===== config.mk =====
export PLATFORM = ihp-sg13g2
export DESIGN_NAME = regbank_cmd_ctrl_flat
export DESIGN_NICKNAME = d
export VERILOG_FILES = /design/src/rtl/regbank_cmd_ctrl_if.sv /design/src/rtl/regbank_cmd_ctrl.sv /design/src/flat_wrapper.sv
export SDC_FILE = /design/constraint.sdc
export NUM_CORES = 1
export LEC_CHECK = 0
export BUFFER_PORTS_ARGS = -buffer_cell sg13g2_buf_1
export CELL_PAD_IN_SITES_DETAIL_PLACEMENT = 2
export CELL_PAD_IN_SITES_GLOBAL_PLACEMENT = 2
export CORE_UTILIZATION = 35
export DETAILED_ROUTE_END_ITERATION = 7
export HOLD_SLACK_MARGIN = 0.06
export MAX_ROUTING_LAYER = Metal4
export PLACE_DENSITY = 0.93
export SYNTH_ARGS = -nofsm -noshare
export SYNTH_HDL_FRONTEND = slang
export SYNTH_SLANG_ARGS = --single-unit
export TNS_END_PERCENT = 5

===== constraint.sdc =====
create_clock -name clk -period 2.4 [get_ports clk]
set_input_delay 0.24 -clock clk [delete_from_list [all_inputs] [get_ports clk]]
set_output_delay 0.24 -clock clk [all_outputs]
set_load 0.1 [all_outputs]

===== src/rtl/regbank_cmd_ctrl_if.sv =====
// Signal bundle between a command host, regbank_cmd_ctrl and the register bank.
// master = host/bank side, slave = the controller.
interface regbank_cmd_ctrl_if #(
    parameter int AW = 5,
    parameter int DW = 32
);
    logic          cmd_valid;
    logic          cmd_ready;
    logic [1:0]    cmd_op;
    logic [AW-1:0] cmd_a;
    logic [AW-1:0] cmd_b;
    logic [DW-1:0] cmd_data;

    logic          resp_valid;
    logic          resp_ready;
    logic [1:0]    resp_op;
    logic          resp_err;
    logic [DW-1:0] resp_d1;
    logic [DW-1:0] resp_d2;

    logic          rb_regwrite;
    logic          rb_swap;
    logic [AW-1:0] rb_ra1;
    logic [AW-1:0] rb_ra2;
    logic [AW-1:0] rb_wa;
    logic [DW-1:0] rb_wd;
    logic [DW-1:0] rb_rd1;
    logic [DW-1:0] rb_rd2;

    modport master (
        output cmd_valid, cmd_op, cmd_a, cmd_b, cmd_data, resp_ready, rb_rd1, rb_rd2,
        input  cmd_ready, resp_valid, resp_op, resp_err, resp_d1, resp_d2,
               rb_regwrite, rb_swap, rb_ra1, rb_ra2, rb_wa, rb_wd
    );

    modport slave (
        input  cmd_valid, cmd_op, cmd_a, cmd_b, cmd_data, resp_ready, rb_rd1, rb_rd2,
        output cmd_ready, resp_valid, resp_op, resp_err, resp_d1, resp_d2,
               rb_regwrite, rb_swap, rb_ra1, rb_ra2, rb_wa, rb_wd
    );
endinterface


===== src/rtl/regbank_cmd_ctrl.sv =====
// Sequences READ/WRITE/SWAP/FILL commands into a register bank, one response per command.
// Define REGBANK_ZERO_PROTECT_EN to make register 0 write-protected.
module regbank_cmd_ctrl #(
    parameter int AW = 5,
    parameter int DW = 32
) (
    input  logic              clk,
    input  logic              rst,
    regbank_cmd_ctrl_if.slave bus
);

`ifdef REGBANK_ZERO_PROTECT_EN
    localparam bit ZeroProtect = 1'b1;
`else
    localparam bit ZeroProtect = 1'b0;
`endif

    localparam logic [1:0] OP_READ  = 2'b00;
    localparam logic [1:0] OP_WRITE = 2'b01;
    localparam logic [1:0] OP_SWAP  = 2'b10;

    typedef enum logic [1:0] {IDLE, EXEC, FILL, RESP} state_e;

    state_e        state_q, state_d;
    logic [1:0]    op_q, op_d;
    logic [AW-1:0] a_q, a_d;
    logic [AW-1:0] b_q, b_d;
    logic [AW-1:0] cnt_q, cnt_d;
    logic          err_q, err_d;

    logic          cmd_ready_q, cmd_ready_d;
    logic          resp_valid_q, resp_valid_d;
    logic [1:0]    resp_op_q, resp_op_d;
    logic          resp_err_q, resp_err_d;
    logic [DW-1:0] resp_d1_q, resp_d1_d;
    logic [DW-1:0] resp_d2_q, resp_d2_d;
    logic          rb_regwrite_q, rb_regwrite_d;
    logic          rb_swap_q, rb_swap_d;
    logic [AW-1:0] rb_ra1_q, rb_ra1_d;
    logic [AW-1:0] rb_ra2_q, rb_ra2_d;
    logic [AW-1:0] rb_wa_q, rb_wa_d;
    logic [DW-1:0] rb_wd_q, rb_wd_d;

    function automatic logic isProtected(input logic [AW-1:0] addr);
        return ZeroProtect && (addr == '0);
    endfunction

    assign bus.cmd_ready   = cmd_ready_q;
    assign bus.resp_valid  = resp_valid_q;
    assign bus.resp_op     = resp_op_q;
    assign bus.resp_err    = resp_err_q;
    assign bus.resp_d1     = resp_d1_q;
    assign bus.resp_d2     = resp_d2_q;
    assign bus.rb_regwrite = rb_regwrite_q;
    assign bus.rb_swap     = rb_swap_q;
    assign bus.rb_ra1      = rb_ra1_q;
    assign bus.rb_ra2      = rb_ra2_q;
    assign bus.rb_wa       = rb_wa_q;
    assign bus.rb_wd       = rb_wd_q;

    always_ff @(posedge clk) begin
        if (rst) begin
            state_q       <= IDLE;
            op_q          <= '0;
            a_q           <= '0;
            b_q           <= '0;
            cnt_q         <= '0;
            err_q         <= 1'b0;
            cmd_ready_q   <= 1'b1;
            resp_valid_q  <= 1'b0;
            resp_op_q     <= '0;
            resp_err_q    <= 1'b0;
            resp_d1_q     <= '0;
            resp_d2_q     <= '0;
            rb_regwrite_q <= 1'b0;
            rb_swap_q     <= 1'b0;
            rb_ra1_q      <= '0;
            rb_ra2_q      <= '0;
            rb_wa_q       <= '0;
            rb_wd_q       <= '0;
        end else begin
            state_q       <= state_d;
            op_q          <= op_d;
            a_q           <= a_d;
            b_q           <= b_d;
            cnt_q         <= cnt_d;
            err_q         <= err_d;
            cmd_ready_q   <= cmd_ready_d;
            resp_valid_q  <= resp_valid_d;
            resp_op_q     <= resp_op_d;
            resp_err_q    <= resp_err_d;
            resp_d1_q     <= resp_d1_d;
            resp_d2_q     <= resp_d2_d;
            rb_regwrite_q <= rb_regwrite_d;
            rb_swap_q     <= rb_swap_d;
            rb_ra1_q      <= rb_ra1_d;
            rb_ra2_q      <= rb_ra2_d;
            rb_wa_q       <= rb_wa_d;
            rb_wd_q       <= rb_wd_d;
        end
    end

    // Bank strobes are computed one cycle ahead so they leave flops during EXEC/FILL.
    always_comb begin
        state_d       = state_q;
        op_d          = op_q;
        a_d           = a_q;
        b_d           = b_q;
        cnt_d         = cnt_q;
        err_d         = err_q;
        cmd_ready_d   = cmd_ready_q;
        resp_valid_d  = resp_valid_q;
        resp_op_d     = resp_op_q;
        resp_err_d    = resp_err_q;
        resp_d1_d     = resp_d1_q;
        resp_d2_d     = resp_d2_q;
        rb_regwrite_d = 1'b0;
        rb_swap_d     = 1'b0;
        rb_ra1_d      = rb_ra1_q;
        rb_ra2_d      = rb_ra2_q;
        rb_wa_d       = rb_wa_q;
        rb_wd_d       = rb_wd_q;

        case (state_q)
            IDLE: begin
                if (bus.cmd_valid && cmd_ready_q) begin
                    op_d        = bus.cmd_op;
                    a_d         = bus.cmd_a;
                    b_d         = bus.cmd_b;
                    err_d       = 1'b0;
                    cmd_ready_d = 1'b0;
                    state_d     = EXEC;
                    case (bus.cmd_op)
                        OP_READ: begin
                            rb_ra1_d = bus.cmd_a;
                            rb_ra2_d = bus.cmd_b;
                        end
                        OP_WRITE: begin
                            rb_wa_d       = bus.cmd_a;
                            rb_wd_d       = bus.cmd_data;
                            rb_regwrite_d = !isProtected(bus.cmd_a);
                            err_d         = isProtected(bus.cmd_a);
                        end
                        OP_SWAP: begin
                            rb_ra1_d = bus.cmd_a;
                            rb_ra2_d = bus.cmd_b;
                            if (isProtected(bus.cmd_a) || isProtected(bus.cmd_b)) begin
                                err_d = 1'b1;
                            end else begin
                                rb_swap_d = (bus.cmd_a != bus.cmd_b);
                            end
                        end
                        default: begin
                            state_d = FILL;
                            rb_wd_d = bus.cmd_data;
                            if (bus.cmd_a > bus.cmd_b) begin
                                err_d = 1'b1;
                            end else begin
                                cnt_d         = bus.cmd_a;
                                rb_wa_d       = bus.cmd_a;
                                rb_regwrite_d = !isProtected(bus.cmd_a);
                                err_d         = isProtected(bus.cmd_a);
                            end
                        end
                    endcase
                end
            end

            EXEC: begin
                state_d      = RESP;
                resp_valid_d = 1'b1;
                resp_op_d    = op_q;
                resp_err_d   = err_q;
                resp_d1_d    = (op_q == OP_READ) ? bus.rb_rd1 : '0;
                resp_d2_d    = (op_q == OP_READ) ? bus.rb_rd2 : '0;
            end

            FILL: begin
                // An inverted range never wrote anything; otherwise stop once b is written.
                if ((a_q > b_q) || (cnt_q == b_q)) begin
                    state_d      = RESP;
                    resp_valid_d = 1'b1;
                    resp_op_d    = op_q;
                    resp_err_d   = err_q;
                    resp_d1_d    = '0;
                    resp_d2_d    = '0;
                end else begin
                    cnt_d         = cnt_q + AW'(1);
                    rb_wa_d       = cnt_d;
                    rb_regwrite_d = !isProtected(cnt_d);
                    if (isProtected(cnt_d)) begin
                        err_d = 1'b1;
                    end
                end
            end

            RESP: begin
                if (bus.resp_ready) begin
                    resp_valid_d = 1'b0;
                    cmd_ready_d  = 1'b1;
                    state_d      = IDLE;
                end
            end

            default: begin
                state_d = IDLE;
            end
        endcase
    end

endmodule


===== src/flat_wrapper.sv =====
// flat-port wrapper written by rule: the top's interface ports become plain ports
module regbank_cmd_ctrl_flat 
#(
    parameter int AW = 5,
    parameter int DW = 32
)
  (clk, rst, bus_cmd_valid, bus_cmd_op, bus_cmd_a, bus_cmd_b, bus_cmd_data, bus_resp_ready, bus_rb_rd1, bus_rb_rd2, bus_cmd_ready, bus_resp_valid, bus_resp_op, bus_resp_err, bus_resp_d1, bus_resp_d2, bus_rb_regwrite, bus_rb_swap, bus_rb_ra1, bus_rb_ra2, bus_rb_wa, bus_rb_wd);
  regbank_cmd_ctrl_if #(.AW(AW), .DW(DW)) bus_i ();
  input  logic clk;
  input  logic rst;
  input wire logic [$bits(bus_i.cmd_valid)-1:0] bus_cmd_valid;
  input wire logic [$bits(bus_i.cmd_op)-1:0] bus_cmd_op;
  input wire logic [$bits(bus_i.cmd_a)-1:0] bus_cmd_a;
  input wire logic [$bits(bus_i.cmd_b)-1:0] bus_cmd_b;
  input wire logic [$bits(bus_i.cmd_data)-1:0] bus_cmd_data;
  input wire logic [$bits(bus_i.resp_ready)-1:0] bus_resp_ready;
  input wire logic [$bits(bus_i.rb_rd1)-1:0] bus_rb_rd1;
  input wire logic [$bits(bus_i.rb_rd2)-1:0] bus_rb_rd2;
  output wire logic [$bits(bus_i.cmd_ready)-1:0] bus_cmd_ready;
  output wire logic [$bits(bus_i.resp_valid)-1:0] bus_resp_valid;
  output wire logic [$bits(bus_i.resp_op)-1:0] bus_resp_op;
  output wire logic [$bits(bus_i.resp_err)-1:0] bus_resp_err;
  output wire logic [$bits(bus_i.resp_d1)-1:0] bus_resp_d1;
  output wire logic [$bits(bus_i.resp_d2)-1:0] bus_resp_d2;
  output wire logic [$bits(bus_i.rb_regwrite)-1:0] bus_rb_regwrite;
  output wire logic [$bits(bus_i.rb_swap)-1:0] bus_rb_swap;
  output wire logic [$bits(bus_i.rb_ra1)-1:0] bus_rb_ra1;
  output wire logic [$bits(bus_i.rb_ra2)-1:0] bus_rb_ra2;
  output wire logic [$bits(bus_i.rb_wa)-1:0] bus_rb_wa;
  output wire logic [$bits(bus_i.rb_wd)-1:0] bus_rb_wd;
  assign bus_i.cmd_valid = bus_cmd_valid;
  assign bus_i.cmd_op = bus_cmd_op;
  assign bus_i.cmd_a = bus_cmd_a;
  assign bus_i.cmd_b = bus_cmd_b;
  assign bus_i.cmd_data = bus_cmd_data;
  assign bus_i.resp_ready = bus_resp_ready;
  assign bus_i.rb_rd1 = bus_rb_rd1;
  assign bus_i.rb_rd2 = bus_rb_rd2;
  assign bus_cmd_ready = bus_i.cmd_ready;
  assign bus_resp_valid = bus_i.resp_valid;
  assign bus_resp_op = bus_i.resp_op;
  assign bus_resp_err = bus_i.resp_err;
  assign bus_resp_d1 = bus_i.resp_d1;
  assign bus_resp_d2 = bus_i.resp_d2;
  assign bus_rb_regwrite = bus_i.rb_regwrite;
  assign bus_rb_swap = bus_i.rb_swap;
  assign bus_rb_ra1 = bus_i.rb_ra1;
  assign bus_rb_ra2 = bus_i.rb_ra2;
  assign bus_rb_wa = bus_i.rb_wa;
  assign bus_rb_wd = bus_i.rb_wd;
  regbank_cmd_ctrl #(.AW(AW), .DW(DW)) u_core (.clk(clk), .rst(rst), .bus(bus_i));
endmodule

===== ihp-sg13g2_excerpts/config.mk =====
# Excerpt of ihp-sg13g2/config.mk
# The design's config.mk overrides what is set with ?=.
export DONT_USE_CELLS += \
sg13g2_lgcp_1 \
sg13g2_sighold \
sg13g2_slgcp_1 \
sg13g2_dfrbp_2
export CORE_MARGIN ?= 17.5
export PLACE_DENSITY ?= 0.65
export MIN_ROUTING_LAYER    ?= Metal2
export MAX_ROUTING_LAYER    ?= Metal5

===== ihp-sg13g2_excerpts/tech.lef =====
# Excerpt of ihp-sg13g2/lef/sg13g2_tech.lef
LAYER Metal1
  TYPE ROUTING ;
  DIRECTION HORIZONTAL ;
  PITCH 0.42 ;
  WIDTH 0.16 ;
END Metal1
LAYER Metal2
  TYPE ROUTING ;
  DIRECTION VERTICAL ;
  PITCH 0.48 ;
  WIDTH 0.20 ;
END Metal2
LAYER Metal3
  TYPE ROUTING ;
  DIRECTION HORIZONTAL ;
  PITCH 0.42 ;
  WIDTH 0.20 ;
END Metal3
LAYER Metal4
  TYPE ROUTING ;
  DIRECTION VERTICAL ;
  PITCH 0.48 ;
  WIDTH 0.20 ;
END Metal4
LAYER Metal5
  TYPE ROUTING ;
  DIRECTION HORIZONTAL ;
  PITCH 0.42 ;
  WIDTH 0.20 ;
END Metal5
# Excerpt of ihp-sg13g2/lef/sg13g2_stdcell.lef
SITE CoreSite
  CLASS CORE ;
  SIZE 0.48 BY 3.78 ;
END CoreSite

===== ihp-sg13g2_excerpts/setRC.tcl =====
# Excerpt of ihp-sg13g2/setRC.tcl
# Resistance in kohm and capacitance in pF, per um of wire. Final timing uses extracted values instead.
set_layer_rc -layer Metal2 -resistance 2.53519E-03 -capacitance 1.69121E-04
set_layer_rc -layer Metal3 -resistance 1.54329E-03 -capacitance 1.82832E-04
set_layer_rc -layer Metal4 -resistance 6.31424E-04 -capacitance 1.66454E-04
set_layer_rc -layer Metal5 -resistance 6.84051E-04 -capacitance 8.57431E-05
set_wire_rc -signal -resistance 2.07259E-03 -capacitance 1.73072E-04
set_wire_rc -clock -resistance 2.48603E-03 -capacitance 1.44812E-04

===== ihp-sg13g2_excerpts/cells.lib =====
/* Excerpt of the cell library that the flow read, with its values unchanged. Cells: for some kinds
   of gate, the type with the most instances after synthesis (run 1). It also covers part of the
   worst setup path after layout (run 1). Delay tables are given for some arcs of that path, cut to
   the rows and columns near its slews and loads. Of an arc's conditions, only those that set its
   delay on the path are kept. Other cells, attributes and tables are omitted. */
/* ihp-sg13g2/lib/sg13g2_stdcell_typ_1p20V_25C.lib */
library (sg13g2_stdcell_typ_1p20V_25C) {
  delay_model : table_lookup;
  capacitive_load_unit (1,pf);
  leakage_power_unit : "1pW";
  time_unit : "1ns";
  voltage_unit : "1V";
  nom_temperature : 25;
  nom_voltage : 1.2;
  operating_conditions (sg13g2_stdcell_typ_1p20V_25C) {
    process : 1;
    temperature : 25;
    voltage : 1.2;
  }
  lu_table_template (TIMING_DELAY_7x7ds1) {
    variable_1 : input_net_transition;
    variable_2 : total_output_net_capacitance;
  }
  cell (sg13g2_a21o_2) {
    area : 14.5152;
    pin (X) {
      direction : "output";
      function : "((A1*A2)+B1)";
      timing () {
        related_pin : "A2";
        timing_sense : positive_unate;
        timing_type : combinational;
        when : "!B1";
        cell_rise (TIMING_DELAY_7x7ds1) {
          index_1 ("0.0966, 0.174, 0.3294");
          index_2 ("0.001, 0.0468, 0.078");
          values ( \
            "0.124156, 0.202096, 0.246234", \
            "0.149722, 0.229063, 0.273381", \
            "0.188454, 0.271042, 0.315094" \
          );
        }
      }
    }
    pin (A1) {
      direction : "input";
      capacitance : 0.00289873;
    }
    pin (A2) {
      direction : "input";
      capacitance : 0.00289238;
    }
    pin (B1) {
      direction : "input";
      capacitance : 0.00274853;
    }
  }
  cell (sg13g2_a21oi_1) {
    area : 9.072;
    cell_leakage_power : 114.477;
    pin (Y) {
      direction : "output";
      function : "!((A1*A2)+B1)";
    }
    pin (A1) {
      direction : "input";
      capacitance : 0.00301392;
    }
    pin (A2) {
      direction : "input";
      capacitance : 0.00304949;
    }
    pin (B1) {
      direction : "input";
      capacitance : 0.00287829;
    }
  }
  cell (sg13g2_buf_1) {
    area : 7.2576;
    pin (X) {
      direction : "output";
      function : "A";
      timing () {
        related_pin : "A";
        timing_sense : positive_unate;
        timing_type : combinational;
        cell_fall (TIMING_DELAY_7x7ds1) {
          index_1 ("0.0966, 0.174, 0.3294, 0.6408, 1.263");
          index_2 ("0.001, 0.0234, 0.039, 0.0648, 0.108");
          values ( \
            "0.0854813, 0.142136, 0.177085, 0.234525, 0.330515", \
            "0.105421, 0.163464, 0.198522, 0.256115, 0.352066", \
            "0.132725, 0.194589, 0.229552, 0.287209, 0.383192", \
            "0.16867, 0.237272, 0.27227, 0.32979, 0.425438", \
            "0.212305, 0.292907, 0.329177, 0.387075, 0.482603" \
          );
        }
      }
    }
    pin (A) {
      direction : "input";
      capacitance : 0.00226339;
    }
  }
  cell (sg13g2_dfrbpq_1) {
    area : 48.9888;
    cell_leakage_power : 510.516;
    pin (Q) {
      direction : "output";
      function : "IQ";
    }
    pin (CLK) {
      direction : "input";
      capacitance : 0.00276968;
    }
    pin (D) {
      direction : "input";
      capacitance : 0.00141962;
    }
    pin (RESET_B) {
      direction : "input";
      capacitance : 0.00508666;
    }
    ff (IQ,IQN) {
      clear : "RESET_B'";
      clocked_on : "CLK";
      next_state : "D";
    }
  }
  cell (sg13g2_inv_1) {
    area : 5.4432;
    cell_leakage_power : 63.0032;
    pin (Y) {
      direction : "output";
      function : "!(A)";
    }
    pin (A) {
      direction : "input";
      capacitance : 0.00286745;
    }
  }
  cell (sg13g2_nand2_1) {
    area : 7.2576;
    cell_leakage_power : 81.2456;
    pin (Y) {
      direction : "output";
      function : "!(A*B)";
    }
    pin (A) {
      direction : "input";
      capacitance : 0.00288593;
    }
    pin (B) {
      direction : "input";
      capacitance : 0.00297812;
    }
  }
  cell (sg13g2_nand3_1) {
    area : 9.072;
    pin (Y) {
      direction : "output";
      function : "!(A*B*C)";
      timing () {
        related_pin : "B";
        timing_sense : negative_unate;
        timing_type : combinational;
        cell_fall (TIMING_DELAY_7x7ds1) {
          index_1 ("0.0186, 0.0966");
          index_2 ("0.0234, 0.039, 0.0648, 0.108");
          values ( \
            "0.188643, 0.281644, 0.435409, 0.692412", \
            "0.223065, 0.316535, 0.470481, 0.727995" \
          );
        }
      }
    }
    pin (A) {
      direction : "input";
      capacitance : 0.00287977;
    }
    pin (B) {
      direction : "input";
      capacitance : 0.00300949;
    }
    pin (C) {
      direction : "input";
      capacitance : 0.00297917;
    }
  }
  cell (sg13g2_nor2_1) {
    area : 7.2576;
    pin (Y) {
      direction : "output";
      function : "!(A+B)";
      timing () {
        related_pin : "A";
        timing_sense : negative_unate;
        timing_type : combinational;
        cell_fall (TIMING_DELAY_7x7ds1) {
          index_1 ("0.0186, 0.0966, 0.174");
          index_2 ("0.001, 0.0234");
          values ( \
            "0.025147, 0.0766595", \
            "0.0514367, 0.123247", \
            "0.0665129, 0.158645" \
          );
        }
      }
    }
    pin (A) {
      direction : "input";
      capacitance : 0.00304068;
    }
    pin (B) {
      direction : "input";
      capacitance : 0.00291906;
    }
  }
  cell (sg13g2_o21ai_1) {
    area : 9.072;
    cell_leakage_power : 126.64;
    pin (Y) {
      direction : "output";
      function : "!((A1+A2)*B1)";
      timing () {
        related_pin : "A2";
        timing_sense : negative_unate;
        timing_type : combinational;
        cell_rise (TIMING_DELAY_7x7ds1) {
          index_1 ("0.0186, 0.0966, 0.174");
          index_2 ("0.001, 0.0234, 0.039");
          values ( \
            "0.0584838, 0.216364, 0.323736", \
            "0.0878974, 0.251992, 0.359716", \
            "0.108542, 0.286795, 0.394957" \
          );
        }
      }
    }
    pin (A1) {
      direction : "input";
      capacitance : 0.00337155;
    }
    pin (A2) {
      direction : "input";
      capacitance : 0.0033406;
    }
    pin (B1) {
      direction : "input";
      capacitance : 0.00320963;
    }
  }
  cell (sg13g2_xor2_1) {
    area : 14.5152;
    pin (X) {
      direction : "output";
      function : "(A^B)";
      timing () {
        related_pin : "B";
        timing_sense : positive_unate;
        timing_type : combinational;
        when : "!A";
        cell_rise (TIMING_DELAY_7x7ds1) {
          index_1 ("0.0966, 0.174");
          index_2 ("0.001, 0.0234");
          values ( \
            "0.106176, 0.236836", \
            "0.127468, 0.258204" \
          );
        }
      }
    }
    pin (A) {
      direction : "input";
      capacitance : 0.00574527;
    }
    pin (B) {
      direction : "input";
      capacitance : 0.00513561;
    }
  }
}

== Word-level counts from Yosys, hierarchy flattened ==
Index checks and enable logic that the tools add are counted.

* Flip-flop bits (word level): 138
* Word-level logic and storage cells: 96

* Add/sub/neg operators: 1
* Magnitude comparators: 2
* Eq/ne operators: 15
* Multiplexer cells: 35
* Bitwise operators: 4
* Reductions and logical operators: 21

{| class="wikitable"
|+ Operators by type and width
! kind !! number
|-
| $pmux 32 s2 || 2
|-
| $mux 32 || 3
|-
| $pmux 5 s2 || 3
|-
| $mux 5 || 5
|-
| $reduce_and 3->1 || 5
|-
| $gt 5x5->1 || 2
|-
| $mux 1 || 10
|-
| $mux 2 || 5
|-
| $ne 2x2->1 const B || 5
|-
| $reduce_and 5->1 || 2
|-
| $pmux 1 s2 || 4
|-
| $pmux 2 s4 || 1
|-
| $eq 2x2->1 const B || 3
|-
| $logic_not 2->1 || 3
|-
| $reduce_bool 2->1 || 3
|-
| $add 5x1->5 const B || 1
|-
| $eq 5x5->1 || 1
|-
| $ne 5x5->1 || 1
|-
| $eq 2x1->1 const B || 2
|-
| $ne 2x1->1 const B || 2
|-
| $not 1->1 || 4
|-
| $pmux 2 s2 || 1
|-
| $reduce_and 2->1 || 2
|-
| $reduce_or 4->1 || 1
|-
| 7 further kinds || 7
|}

== Logic depth before layout (Yosys ltp) ==
Gate-level depths: netlist (run 1).

* Depth in word-level cells: 5
* Mapped depth: 10
* Depth with buffers taken out: 6

== Least setup slack after synthesis (run 1) ==
Ideal clock, no wire load.

* Path type: register to register
* Start point: register u_core.cmd_ready_q (netlist: u_core.bus.cmd_ready)
* End point: register u_core.cnt_q[3]
* Data arrival time: 1.310 ns
* Required time: 2.278 ns
* Path slack: 0.968 ns
* Stages on the path, launching flop included: 8
* Clock period less this slack: 1.432 ns
* Cell sequence: dfrbpq_1 -> nand2_1 -> nand2b_1 -> buf_1 -> nor2_1 -> o21ai_1 -> nand2_1 -> mux2_1

* Longest elaborated chain between the ends: 3

{| class="wikitable"
|+ Ends and longest elaborated chain
! element !! line !! text
|-
| from (decl) || regbank_cmd_ctrl.sv:31 || <nowiki>logic cmd_ready_q, cmd_ready_d;</nowiki>
|-
| from (signal assigned) || regbank_cmd_ctrl.sv:88 || <nowiki>cmd_ready_q <= cmd_ready_d;</nowiki>
|-
| $logic_and 1x1->1 || regbank_cmd_ctrl.sv:126 || <nowiki>if (bus.cmd_valid && cmd_ready_q) begin</nowiki>
|-
| $ne 2x1->1 (no source line) || n/a ||
|-
| $reduce_and 5->1 (no source line) || n/a ||
|-
| to (signal assigned) || regbank_cmd_ctrl.sv:86 || <nowiki>cnt_q <= cnt_d;</nowiki>
|-
| to (decl) || regbank_cmd_ctrl.sv:28 || <nowiki>logic [AW-1:0] cnt_q, cnt_d;</nowiki>
|}

No other way between the ends.
A chain may end at the register's enable or synchronous reset.

== Worst setup path in the final report (run 1) ==
* Start point: register u_core.cnt_q[2]
* End point: register u_core.resp_d2_q[18] (netlist: u_core.bus.resp_d2[18])

* Longest elaborated chain between the ends: 4

{| class="wikitable"
|+ Ends and longest elaborated chain
! element !! line !! text
|-
| $eq 5x5->1 || regbank_cmd_ctrl.sv:180 || <nowiki>if ((a_q > b_q) || (cnt_q == b_q)) begin</nowiki>
|-
| $logic_or 1x1->1 || regbank_cmd_ctrl.sv:180 ||
|-
| $ne 2x1->1 (no source line) || n/a ||
|-
| $reduce_and 2->1 (no source line) || n/a ||
|-
| to (signal assigned) || regbank_cmd_ctrl.sv:93 || <nowiki>resp_d2_q <= resp_d2_d;</nowiki>
|-
| to (decl) || regbank_cmd_ctrl.sv:36 || <nowiki>logic [DW-1:0] resp_d2_q, resp_d2_d;</nowiki>
|}

No other way between the ends.

== Cells and area after synthesis (run 1), for the excerpt's cell types ==
{| class="wikitable"
|+ Cells by type
! cell type !! number !! total area (sq um)
|-
| nand2_1 || 182 || 1320.9
|-
| dfrbpq_1 || 138 || 6760.5
|-
| o21ai_1 || 73 || 662.3
|-
| inv_1 || 69 || 375.6
|-
| a21oi_1 || 66 || 598.8
|-
| nor2_1 || 20 || 145.2
|-
| buf_1 || 18 || 130.6
|-
| nand3_1 || 10 || 90.7
|-
| xor2_1 || 9 || 130.6
|-
| a21o_2 || 1 || 14.5
|-
| other types (20) || 97 || 1395.2
|-
| all cells || 683 || 11624.8
|}

== Slew, load and delay along the final worst setup path (run 1) ==
Loads are pin plus wire capacitance. Wire resistance can move a delay away from a plain table lookup.

* Path type: register to register
* Clock arrival at the launching flip-flop: 0.3654 ns

{| class="wikitable"
|+ Arcs
! cell type !! timing arc !! edge in and out !! input wire delay (ns) !! slew at the input (ns) !! load (pF) !! cell delay (ns)
|-
| dfrbpq_1 || CLK->Q || rise->rise || 0.0000 || 0.0261 || 0.0291 || 0.2409
|-
| xor2_1 || B->X || rise->rise || 0.0005 || 0.1238 || 0.0056 || 0.1403
|-
| nor2_1 || A->Y || rise->fall || 0.0000 || 0.0758 || 0.0073 || 0.0631
|-
| a22oi_1 || A2->Y || fall->rise || 0.0001 || 0.0423 || 0.0169 || 0.1641
|-
| a21o_2 || A2->X || rise->rise || 0.0002 || 0.1739 || 0.0226 || 0.1869
|-
| nand3_1 || B->Y || rise->fall || 0.0004 || 0.0631 || 0.0407 || 0.3109
|-
| buf_1 || A->X || fall->fall || 0.0006 || 0.3476 || 0.0406 || 0.2353
|-
| buf_1 || A->X || fall->fall || 0.0004 || 0.1328 || 0.0373 || 0.1828
|-
| o21ai_1 || A2->Y || fall->rise || 0.0007 || 0.1215 || 0.0143 || 0.1944
|}

* Data arrival time: 2.0873 ns
* Required time: 2.6057 ns
* Path slack: 0.5183 ns

==> reports/metrics.yaml, run 1 <==
min_from: "bus_cmd_data[6]"
final_max_slew_viol_count: 0
antenna_found_initial: 1
clock_path_buffers: 3
drc_errors: 0
r2r_slack_ns: 0.52
drt-wirelength-per-cell_microns: 35.4
cts_setup_buffers: 0
relSlewSlack_pct: 81.2
finalHoldViolations: 0
cts-resized-gates: 0
grt_usage_pct: 16.6
numPortBuffers: 229
finalSetupViolations: 0
cp-start-kind: "flip-flop"
critical_path_class: "reg -> reg"
r2r_start: "u_core.cnt_q[2]"
seq_area_frac_synth_pct: 58.2
syn-instance-count: 683
cts_tree: "done"
synth_cell_types: 30
grt_pass1_vias: 7257
final_nets: 1311
grt_max_degree: 17
wl_metal4_microns: 1910
clock-sinks: 138
critPathRequiredTime_ns: 2.61
ys_ff_latch: 138
ctsHoldBuffers: 88
diodes: 0
ys_warn_count: 1
dp_hpwl_microns: 25600
ff2ff_path_depth: 8
mostFrequentLayoutCells: "281 x buf_1, 182 x nand2_1, 138 x dfrbpq_1, 138 x tiehi, 89 x dlygate4sd3_1"
dieArea_sq_um: 47200
h-tree-depth: 5
period_needed_ns: 1.88
cts_buffers: 49
ir_worst_vdd_v: 0.0216
mostFrequentLayoutCell: "buf_1"
holdPathStages: 3
max_slew.worst_pin.slew_ns: 0.471
critPathArrivalTime_ns: 2.09
fp.dieH_microns: 217
worstReg2RegEnd: "u_core.bus.resp_d2[18]"
drv_fanout: 1
core-area_sq_um: 32300
via_count: 6600
drt_wl_total_microns: 42800
std_cell_rows: 47
end_kind: "flip-flop"
clk_pin_slew_worst_paths_ns: 0.03
clk_latency_ns: 0.38
finalCritPeriodShare_pct: 78.4
status: "finished with violations"
wl_metal2_microns: 24100
pwr_density_cell_nw_per_um2: 482
gp_congestion: 0.740
antenna_left: 0
p_leak_nw: 1050
clock_skew_ns: 0.0168
drtIter0Drc: 348
min_path_type: "in -> reg"
dr_wl_metal3_microns: 16700
initial_core_util_pct: 36.0
fp.dieW_microns: 217
area_delta_synth_final_pct: 46.0
rsz0062_at_grt: "false"
tap_cells: 0
grt_pass1_wl_microns: 62500
syn_area_sq_um: 11600
viasPerCell: 5.47
syn_avg_cell_area_sq_um: 17.0
cap_viol_max_count: 0
violations: "max-fanout violations"
firstDrtPassIters: 4
cts_root_buf: "buf_8"
grt_overflow_total: 0
fmax_mhz: 531
holdPathEnd: "u_core.bus.rb_wd[6]"
tns_ns: 0
crit_fanout: 8
fin_util_pct: 52.5
drive_gt1_share_pct: 4.81
num_io_pins: 230
-- sequential cells by signal, indices dropped and copies added, names as in the netlist --
register                count
u_core.bus.rb_regwrite      1
u_core.err_q                1
u_core.bus.resp_err         1
u_core.a_q                  5
u_core.state_q              2
u_core.bus.resp_d1         32
u_core.bus.rb_swap          1
u_core.op_q                 2
u_core.bus.rb_wa            5
u_core.b_q                  5
u_core.bus.resp_op          2
u_core.bus.rb_wd           32
u_core.bus.cmd_ready        1
u_core.bus.resp_d2         32
u_core.bus.rb_ra1           5
u_core.bus.resp_valid       1
u_core.cnt_q                5
u_core.bus.rb_ra2           5
-- per-stage QoR --
stage | hold slack, ns | power (mW) | setup WS (ns) | cell area, sq um | std cells
after global placement | 0.284 | 5.04 | 0.665 | 14000 | 1059
final | 0.0864 | 8.18 | 0.518 | 17000 | 1207
after floorplan | 0.278 | 4.88 | 0.968 | 12600 | 820
after detailed placement | 0.288 | 5.08 | 0.603 | 14000 | 1059
after global routing | 0.0667 | 8.43 | 0.338 | 17000 | 1207
after CTS | 0.0622 | 8.09 | 0.562 | 17000 | 1206
-- critical path, cell delays in order, from the launching register on --
cell and delay (ns):
dfrbpq_1 0.24, xor2_1 0.14, nor2_1 0.06, a22oi_1 0.16, a21o_2 0.19, nand3_1 0.31
buf_1 0.24, buf_1 0.18, o21ai_1 0.19
-- area by class of cell --
class / count / area [sq um]
clock inverters: 10 / 54.4
repair buffers: 372 / 3510
fillers: 2031 / 15400
tie cells: 138 / 1000
multi-input cells: 431 / 3760
flip-flops and latches: 138 / 6760
inverters: 69 / 376
clock buffers: 49 / 1500
-- synth_stat cells --
| library cell | n | share of area [%] |
|---|---|---|
| nor3_2 | 1 | 0.14 |
| and2_1 | 4 | 0.31 |
| a21o_2 | 1 | 0.12 |
| buf_1 | 18 | 1.1 |
| nor4_1 | 4 | 0.37 |
| xor2_1 | 9 | 1.1 |
| buf_16 | 7 | 2.7 |
| buf_8 | 4 | 0.81 |
| buf_4 | 2 | 0.25 |
| nor4_2 | 1 | 0.19 |
| nand4_1 | 2 | 0.19 |
| nor3_1 | 6 | 0.47 |
| tiehi | 1 | 0.062 |
| dfrbpq_1 | 138 | 58 |
| nand2b_2 | 1 | 0.12 |
| a22oi_1 | 2 | 0.19 |
| inv_1 | 69 | 3.2 |
| a21oi_1 | 66 | 5.2 |
| mux2_1 | 10 | 1.6 |
| nor2b_1 | 18 | 1.4 |
| nand2b_1 | 14 | 1.1 |
| nor2b_2 | 3 | 0.33 |
| o21ai_1 | 73 | 5.7 |
| buf_2 | 7 | 0.55 |
| a21o_1 | 1 | 0.11 |
| dlygate4sd2_1 | 6 | 0.75 |
| nor2_1 | 20 | 1.2 |
| nand3_1 | 10 | 0.78 |
| nand2_1 | 182 | 11 |
| a221oi_1 | 3 | 0.37 |
-- cell families after synthesis --
kind of cell	share of synthesized area (%)
other	0.0624
multiplexers	1.56
AO/OA/AOI/OAI	11.6
AND/OR/NAND/NOR	18.0
XOR/XNOR	1.12
buffers and inverters	9.44
flip-flops	58.2
-- routing by layer --
layer   vias to the layer above  share of wire (%)  track usage [%]
Metal1                     3190                  -                -
Metal2                     3246                 56             32.9
Metal3                      164                 39             16.3
Metal4                        0                4.5            0.716
Metal5                        -                  0                -
-- power breakdown --
group,internal [mW],total [mW],switching [mW]
logic,0.385,1.66,1.27
registers,3.46,3.58,0.116
clock network,1.99,2.95,0.957
total,5.83,8.18,2.35
-- worst max-delay path by stage --
stage                         startpoint                     end  slack (ns)  cells past startpoint
floorplan           u_core.bus.cmd_ready         u_core.cnt_q[3]        0.97                      7
global placement           u_core.b_q[4]  u_core.bus.resp_d2[31]        0.67                      8
detailed placement       u_core.cnt_q[2]  u_core.bus.resp_d2[12]        0.60                      8
CTS                      u_core.cnt_q[2]  u_core.bus.resp_d2[18]        0.56                      8
global route             u_core.cnt_q[2]  u_core.bus.resp_d2[18]        0.34                      8
finish                   u_core.cnt_q[2]  u_core.bus.resp_d2[18]        0.52                      8
No activity file was read; power rests on OpenSTA's default activity.
==> run 2: changes to the inputs <==
--- a/config.mk
+++ b/config.mk
@@ -8,11 +8,11 @@
 export BUFFER_PORTS_ARGS = -buffer_cell sg13g2_buf_1
 export CELL_PAD_IN_SITES_DETAIL_PLACEMENT = 2
 export CELL_PAD_IN_SITES_GLOBAL_PLACEMENT = 2
-export CORE_UTILIZATION = 35
+export CORE_UTILIZATION = 33
 export DETAILED_ROUTE_END_ITERATION = 7
 export HOLD_SLACK_MARGIN = 0.06
 export MAX_ROUTING_LAYER = Metal4
-export PLACE_DENSITY = 0.93
+export PLACE_DENSITY = 0.89
 export SYNTH_ARGS = -nofsm -noshare
 export SYNTH_HDL_FRONTEND = slang
 export SYNTH_SLANG_ARGS = --single-unit
==> constraint.sdc (replaced) <==
create_clock -name clk -period 1.88 [get_ports clk]
set_input_delay 0.188 -clock clk [delete_from_list [all_inputs] [get_ports clk]]
set_output_delay 0.188 -clock clk [all_outputs]
set_load 0.1 [all_outputs]
==> run 2 against run 1 <==
Effect of this change:
- the run still ends with max-fanout violations unresolved
- routed wire length down 2.1%
- clock skew down 0.0066 ns
- non-clock buffer count up 14
- setup slack worse by 0.27 ns
- combinational power up 30%
- cell area up 1.3%
- final cell count up 1.2%
- critical path depth up 1
- sequential cell count unchanged
- register-to-register slack worse by 0.27 ns
- die area up 5.1%
- total power up 28%
- critical endpoint is now u_core.bus.resp_d1[4]
- highest routed layer unchanged
==> reports/metrics.yaml, run 2 (synthesis gave the netlist of run 1 again) <==
cts_buffers: 49
wl_metal4_microns: 994
grt_usage_pct: 15.6
holdPathEnd: "u_core.bus.rb_swap"
whs_ns: 0.0748
final_nets: 1325
clock-sinks: 138
grt_max_degree: 17
pwr_density_cell_nw_per_um2: 608
wl_metal2_microns: 23800
r2r_start: "u_core.b_q[4]"
core-area_sq_um: 34700
cap_viol_max_count: 0
critPathArrivalTime_ns: 1.84
initial_core_util_pct: 33.5
crit_fanout: 8
violations: "max-fanout violations"
clk_latency_ns: 0.37
dp_hpwl_microns: 25400
worstReg2RegEnd: "u_core.bus.resp_d1[4]"
ir_worst_vdd_v: 0.0172
fp.dieW_microns: 223
final_max_slew_viol_count: 0
mostFrequentLayoutCell: "buf_1"
finalWorstSetupSlack_ns: 0.248
via_count: 6564
critical_path_class: "reg -> reg"
drt_wl_total_microns: 41900
clock_path_buffers: 3
drc_errors: 0
status: "finished with violations"
num_io_pins: 230
grt_pass1_wl_microns: 61400
firstDrtPassIters: 4
tns_ns: 0
finalHoldViolations: 0
grt_overflow_total: 0
end_kind: "flip-flop"
tap_cells: 0
p_leak_nw: 1190
cp-start-kind: "flip-flop"
fmax_mhz: 613
drive_gt1_share_pct: 5.24
gp_congestion: 0.710
r2r_slack_ns: 0.25
finalCritPeriodShare_pct: 86.8
area_delta_synth_final_pct: 47.9
drv_fanout: 1
cts_tree: "done"
std_cell_rows: 49
totalPowerFinal_mw: 10.4
rsz0062_at_grt: "false"
relSlewSlack_pct: 81.0
cts-resized-gates: 0
clk_pin_slew_worst_paths_ns: 0.03
h-tree-depth: 5
viasPerCell: 5.38
mostFrequentLayoutCells: "279 x buf_1, 182 x nand2_1, 138 x dfrbpq_1, 138 x tiehi, 99 x dlygate4sd3_1"
grt_pass1_vias: 7200
period_needed_ns: 1.63
drtIter0Drc: 369
antenna_found_initial: 0
diodes: 0
antenna_left: 0
min_from: "bus_cmd_op[1]"
critPathRequiredTime_ns: 2.09
dr_wl_metal3_microns: 17100
clock_skew_ns: 0.0103
dp_slack_ns: 0.111
drt-wirelength-per-cell_microns: 34.3
numPortBuffers: 229
min_path_type: "in -> reg"
holdPathStages: 3
max_slew.worst_pin.slew_ns: 0.476
ff2ff_path_depth: 9
top_layer: "Metal4"
fin_area_sq_um: 17200
dieArea_sq_um: 49600
placed_area_sq_um: 14000
fp.dieH_microns: 223
cts_root_buf: "buf_8"
finalSetupViolations: 0
-- run 2: cell types whose count changed in the layout (fill, tap and decap cells not counted), sizes merged --
cell         previous run  this run
buf                   332       336
dlygate4sd3            89        99
-- run 2: per-stage QoR --
step           std cells  utilization, %
3_5_place_dp        1059            40.3
2_1_floorplan        820               -
3_3_place_gp        1059            40.3
4_1_cts             1217            49.5
6_report            1221            49.6
5_1_grt             1221            49.6
-- run 2: layout make-up --
cell class	count	area, sq um
Tie cell	138	1000
Multi-Input combinational cell	431	3760
Fill cell	2186	17500
Sequential cell	138	6760
Clock buffer	49	1500
Timing Repair Buffer	386	3740
Inverter	69	376
Clock inverter	10	54.4
-- run 2: critical path, stage by stage (launching register included) --
cell,delay [ns]
dfrbpq_1,0.21
nor2b_2,0.15
nor4_1,0.07
nor3_2,0.18
a21o_2,0.19
nand3_1,0.10
buf_4,0.12
buf_2,0.13
buf_2,0.15
o21ai_1,0.18
-- run 2: worst max path at each step --
stage	start	endpoint	slack, ns
after floorplan	u_core.bus.cmd_ready	u_core.cnt_q[3]	0.45
after global placement	u_core.cnt_q[0]	u_core.bus.resp_d2[10]	0.23
after detailed placement	u_core.b_q[4]	u_core.bus.resp_d2[9]	0.11
after CTS	u_core.cnt_q[0]	u_core.bus.resp_d1[5]	0.08
after global routing	u_core.state_q[0]	u_core.bus.resp_d1[4]	0.13
final	u_core.b_q[4]	u_core.bus.resp_d1[4]	0.25
-- run 2: where the power goes --
group          internal [mW]  switching [mW]
sequential              4.42           0.147
combinational          0.528            1.63
clock                   2.54            1.19
total                   7.48            2.96
-- run 2: per-layer routing --
metal   vias to the layer above  global-route usage (%)
Metal5                        -                       -
Metal4                        0                   0.301
Metal3                      118                    15.8
Metal2                     3228                    30.6
Metal1                     3218                       -
-- run 2: timing repair --
action                                  in CTS  in global routing
hold buffers                                99                  0
setup buffers                                0                  4
hold endpoints to repair                   102                  0
endpoints found under the setup margin       0                 23
==> run 3: changes to the inputs <==
--- a/config.mk
+++ b/config.mk
@@ -8,11 +8,12 @@
 export BUFFER_PORTS_ARGS = -buffer_cell sg13g2_buf_1
 export CELL_PAD_IN_SITES_DETAIL_PLACEMENT = 2
 export CELL_PAD_IN_SITES_GLOBAL_PLACEMENT = 2
+export CORE_MARGIN = 25
 export CORE_UTILIZATION = 33
 export DETAILED_ROUTE_END_ITERATION = 7
 export HOLD_SLACK_MARGIN = 0.06
 export MAX_ROUTING_LAYER = Metal4
-export PLACE_DENSITY = 0.89
+export PLACE_DENSITY = 0.8
 export SYNTH_ARGS = -nofsm -noshare
 export SYNTH_HDL_FRONTEND = slang
 export SYNTH_SLANG_ARGS = --single-unit
==> run 3 against run 2 <==
Effect of this change:
- the run still ends with max-fanout violations unresolved
- utilization up 0.29 points
- sequential share of layout area down 0.23 points
- clock power about the same
- first-iteration DRC count down 14%
- routed wire length up 1.2%
- hold slack better by 0.0090 ns
- die area up 14%
- via count up 0.23%
- sequential power about the same
- critical endpoint is now u_core.bus.resp_d2[25]
- highest routed layer unchanged
==> reports/metrics.yaml, run 3 (synthesis gave the netlist of run 1 again) <==
status: "finished with violations"
violations: "max-fanout violations"
core-area_sq_um: 34700
critPathRequiredTime_ns: 2.09
drive_gt1_share_pct: 5.55
finalCritPeriodShare_pct: 84.9
period_needed_ns: 1.60
fp.dieH_microns: 238
antenna_found_initial: 0
grt_max_degree: 17
relSlewSlack_pct: 80.1
drv_fanout: 1
mostFrequentLayoutCell: "buf_1"
cts_buffers: 49
crit_fanout: 8
fmax_mhz: 626
critPathArrivalTime_ns: 1.81
dp_hpwl_microns: 26600
cts-resized-gates: 0
dp_slack_ns: 0.172
clk_pin_slew_worst_paths_ns: 0.03
grt_pass1_wl_microns: 62400
clock_power_share_pct: 35.7
clock_skew_ns: 0.0146
h-tree-depth: 5
pwr-share-comb_pct: 20.7
clk_latency_ns: 0.37
grtUsagemetal2_pct: 26.2
ir_worst_vdd_v: 0.0111
fillers: 2230
p_leak_nw: 1180
tap_cells: 0
via_count: 6579
viasPerCell: 5.37
drt_wl_total_microns: 42400
seqPwrFrac_pct: 43.6
initial_core_util_pct: 33.5
finalSetupViolations: 0
final_nets: 1330
num_io_pins: 230
gp_congestion: 0.721
grt_usage_pct: 13.6
cts_root_buf: "buf_8"
grt_use_metal4_pct: 0.272
finalWorstSetupSlack_ns: 0.283
end_kind: "flip-flop"
power_switching_mw: 2.97
finalHoldViolations: 0
grt_overflow_total: 0
cp-start-kind: "flip-flop"
area_delta_synth_final_pct: 48.7
grt-busiest-layer: "Metal2"
firstDrtPassIters: 4
grt_pass1_vias: 7274
antenna_left: 0
rsz0062_at_grt: "false"
cap_viol_max_count: 0
numPortBuffers: 229
drt-wirelength-per-cell_microns: 34.6
cts_tree: "done"
final_max_slew_viol_count: 0
use_metal3_pct: 14.3
mostFrequentLayoutCells: "277 x buf_1, 182 x nand2_1, 138 x dfrbpq_1, 138 x tiehi, 102 x dlygate4sd3_1"
drtIter0Drc: 318
pwr_density_cell_nw_per_um2: 605
drc_errors: 0
power_switching_share_pct: 28.4
std_cell_rows: 49
internal_power_mw: 7.49
diodes: 0
clock_path_buffers: 3
min_path_type: "in -> reg"
tns_ns: 0
fp.dieW_microns: 238
critical_path_class: "reg -> reg"
dieArea_sq_um: 56500
clock-sinks: 138
max_slew.worst_pin.slew_ns: 0.499
[run 3: cell count changes in the layout (fill, tap and decap cells not counted)]
cell           before  now
buf_8              33   35
buf_2               4    6
dlygate4sd3_1      99  102
buf_1             279  277
[run 3: metal layers]
layer   wire (microns)  vias to the layer above
Metal1               -                     3232
Metal2           23900                     3243
Metal3           17500                      104
Metal4             973                        0
Metal5               0                        -
[run 3: through the flow]
stage	hold slack (ns)	instances	util [%]	total power, mW	cell area, sq um
after floorplan	0.278	820	-	6.23	12600
after global placement	0.284	1063	40.5	6.49	14000
after detailed placement	0.287	1063	40.5	6.52	14000
after CTS	0.0727	1224	49.8	10.3	17300
after global routing	0.0917	1226	49.9	10.8	17300
final	0.0838	1226	49.9	10.5	17300
[run 3: power by group through the flow]
stage,sequential [mW],clock [mW],combinational (mW)
5_1_grt,4.59,3.91,2.31
3_5_place_dp,4.58,0,1.95
3_3_place_gp,4.56,0,1.92
2_1_floorplan,5.43,0,0.797
4_1_cts,4.55,3.69,2.11
6_report,4.56,3.73,2.17
[run 3: worst max-delay path: stages, from the launching register on]
cell,delay [ns]
dfrbpq_1,0.23
buf_1,0.12
nand2b_2,0.14
nor4_1,0.36
buf_8,0.19
buf_1,0.19
nand2_1,0.12
o21ai_1,0.09
[run 3: path summary, 6_finish.rpt]
| kind | from | endpoint | slack [ns] | cells past startpoint |
|---|---|---|---|---|
| worst max-delay path | u_core.state_q[1] | u_core.bus.resp_d2[25] | 0.28 | 7 |
| worst min register to register | u_core.bus.rb_ra1[3] | u_core.bus.rb_ra1[3] | 0.29 | 2 |
| worst min-delay path | bus_cmd_a[4] | u_core.bus.rb_ra1[4] | 0.08 | 3 |
| worst max register to register | u_core.state_q[1] | u_core.bus.resp_d2[25] | 0.28 | 7 |
[run 3: timing repair]
item / CTS / global route
hold buffers: 102 / 0
setup endpoints to repair: 0 / 14
endpoints found under the hold margin: 104 / 0
setup buffers: 0 / 2
[run 3: final cells by class]
class / count / area (sq um) / area share (%)
tie cells: 138 / 1000 / 5.79
flip-flops and latches: 138 / 6760 / 39.1
multi-input cells: 431 / 3760 / 21.7
clock inverters: 10 / 54.4 / 0.315
inverters: 69 / 376 / 2.17
clock buffers: 49 / 1500 / 8.70
repair buffers: 391 / 3840 / 22.2
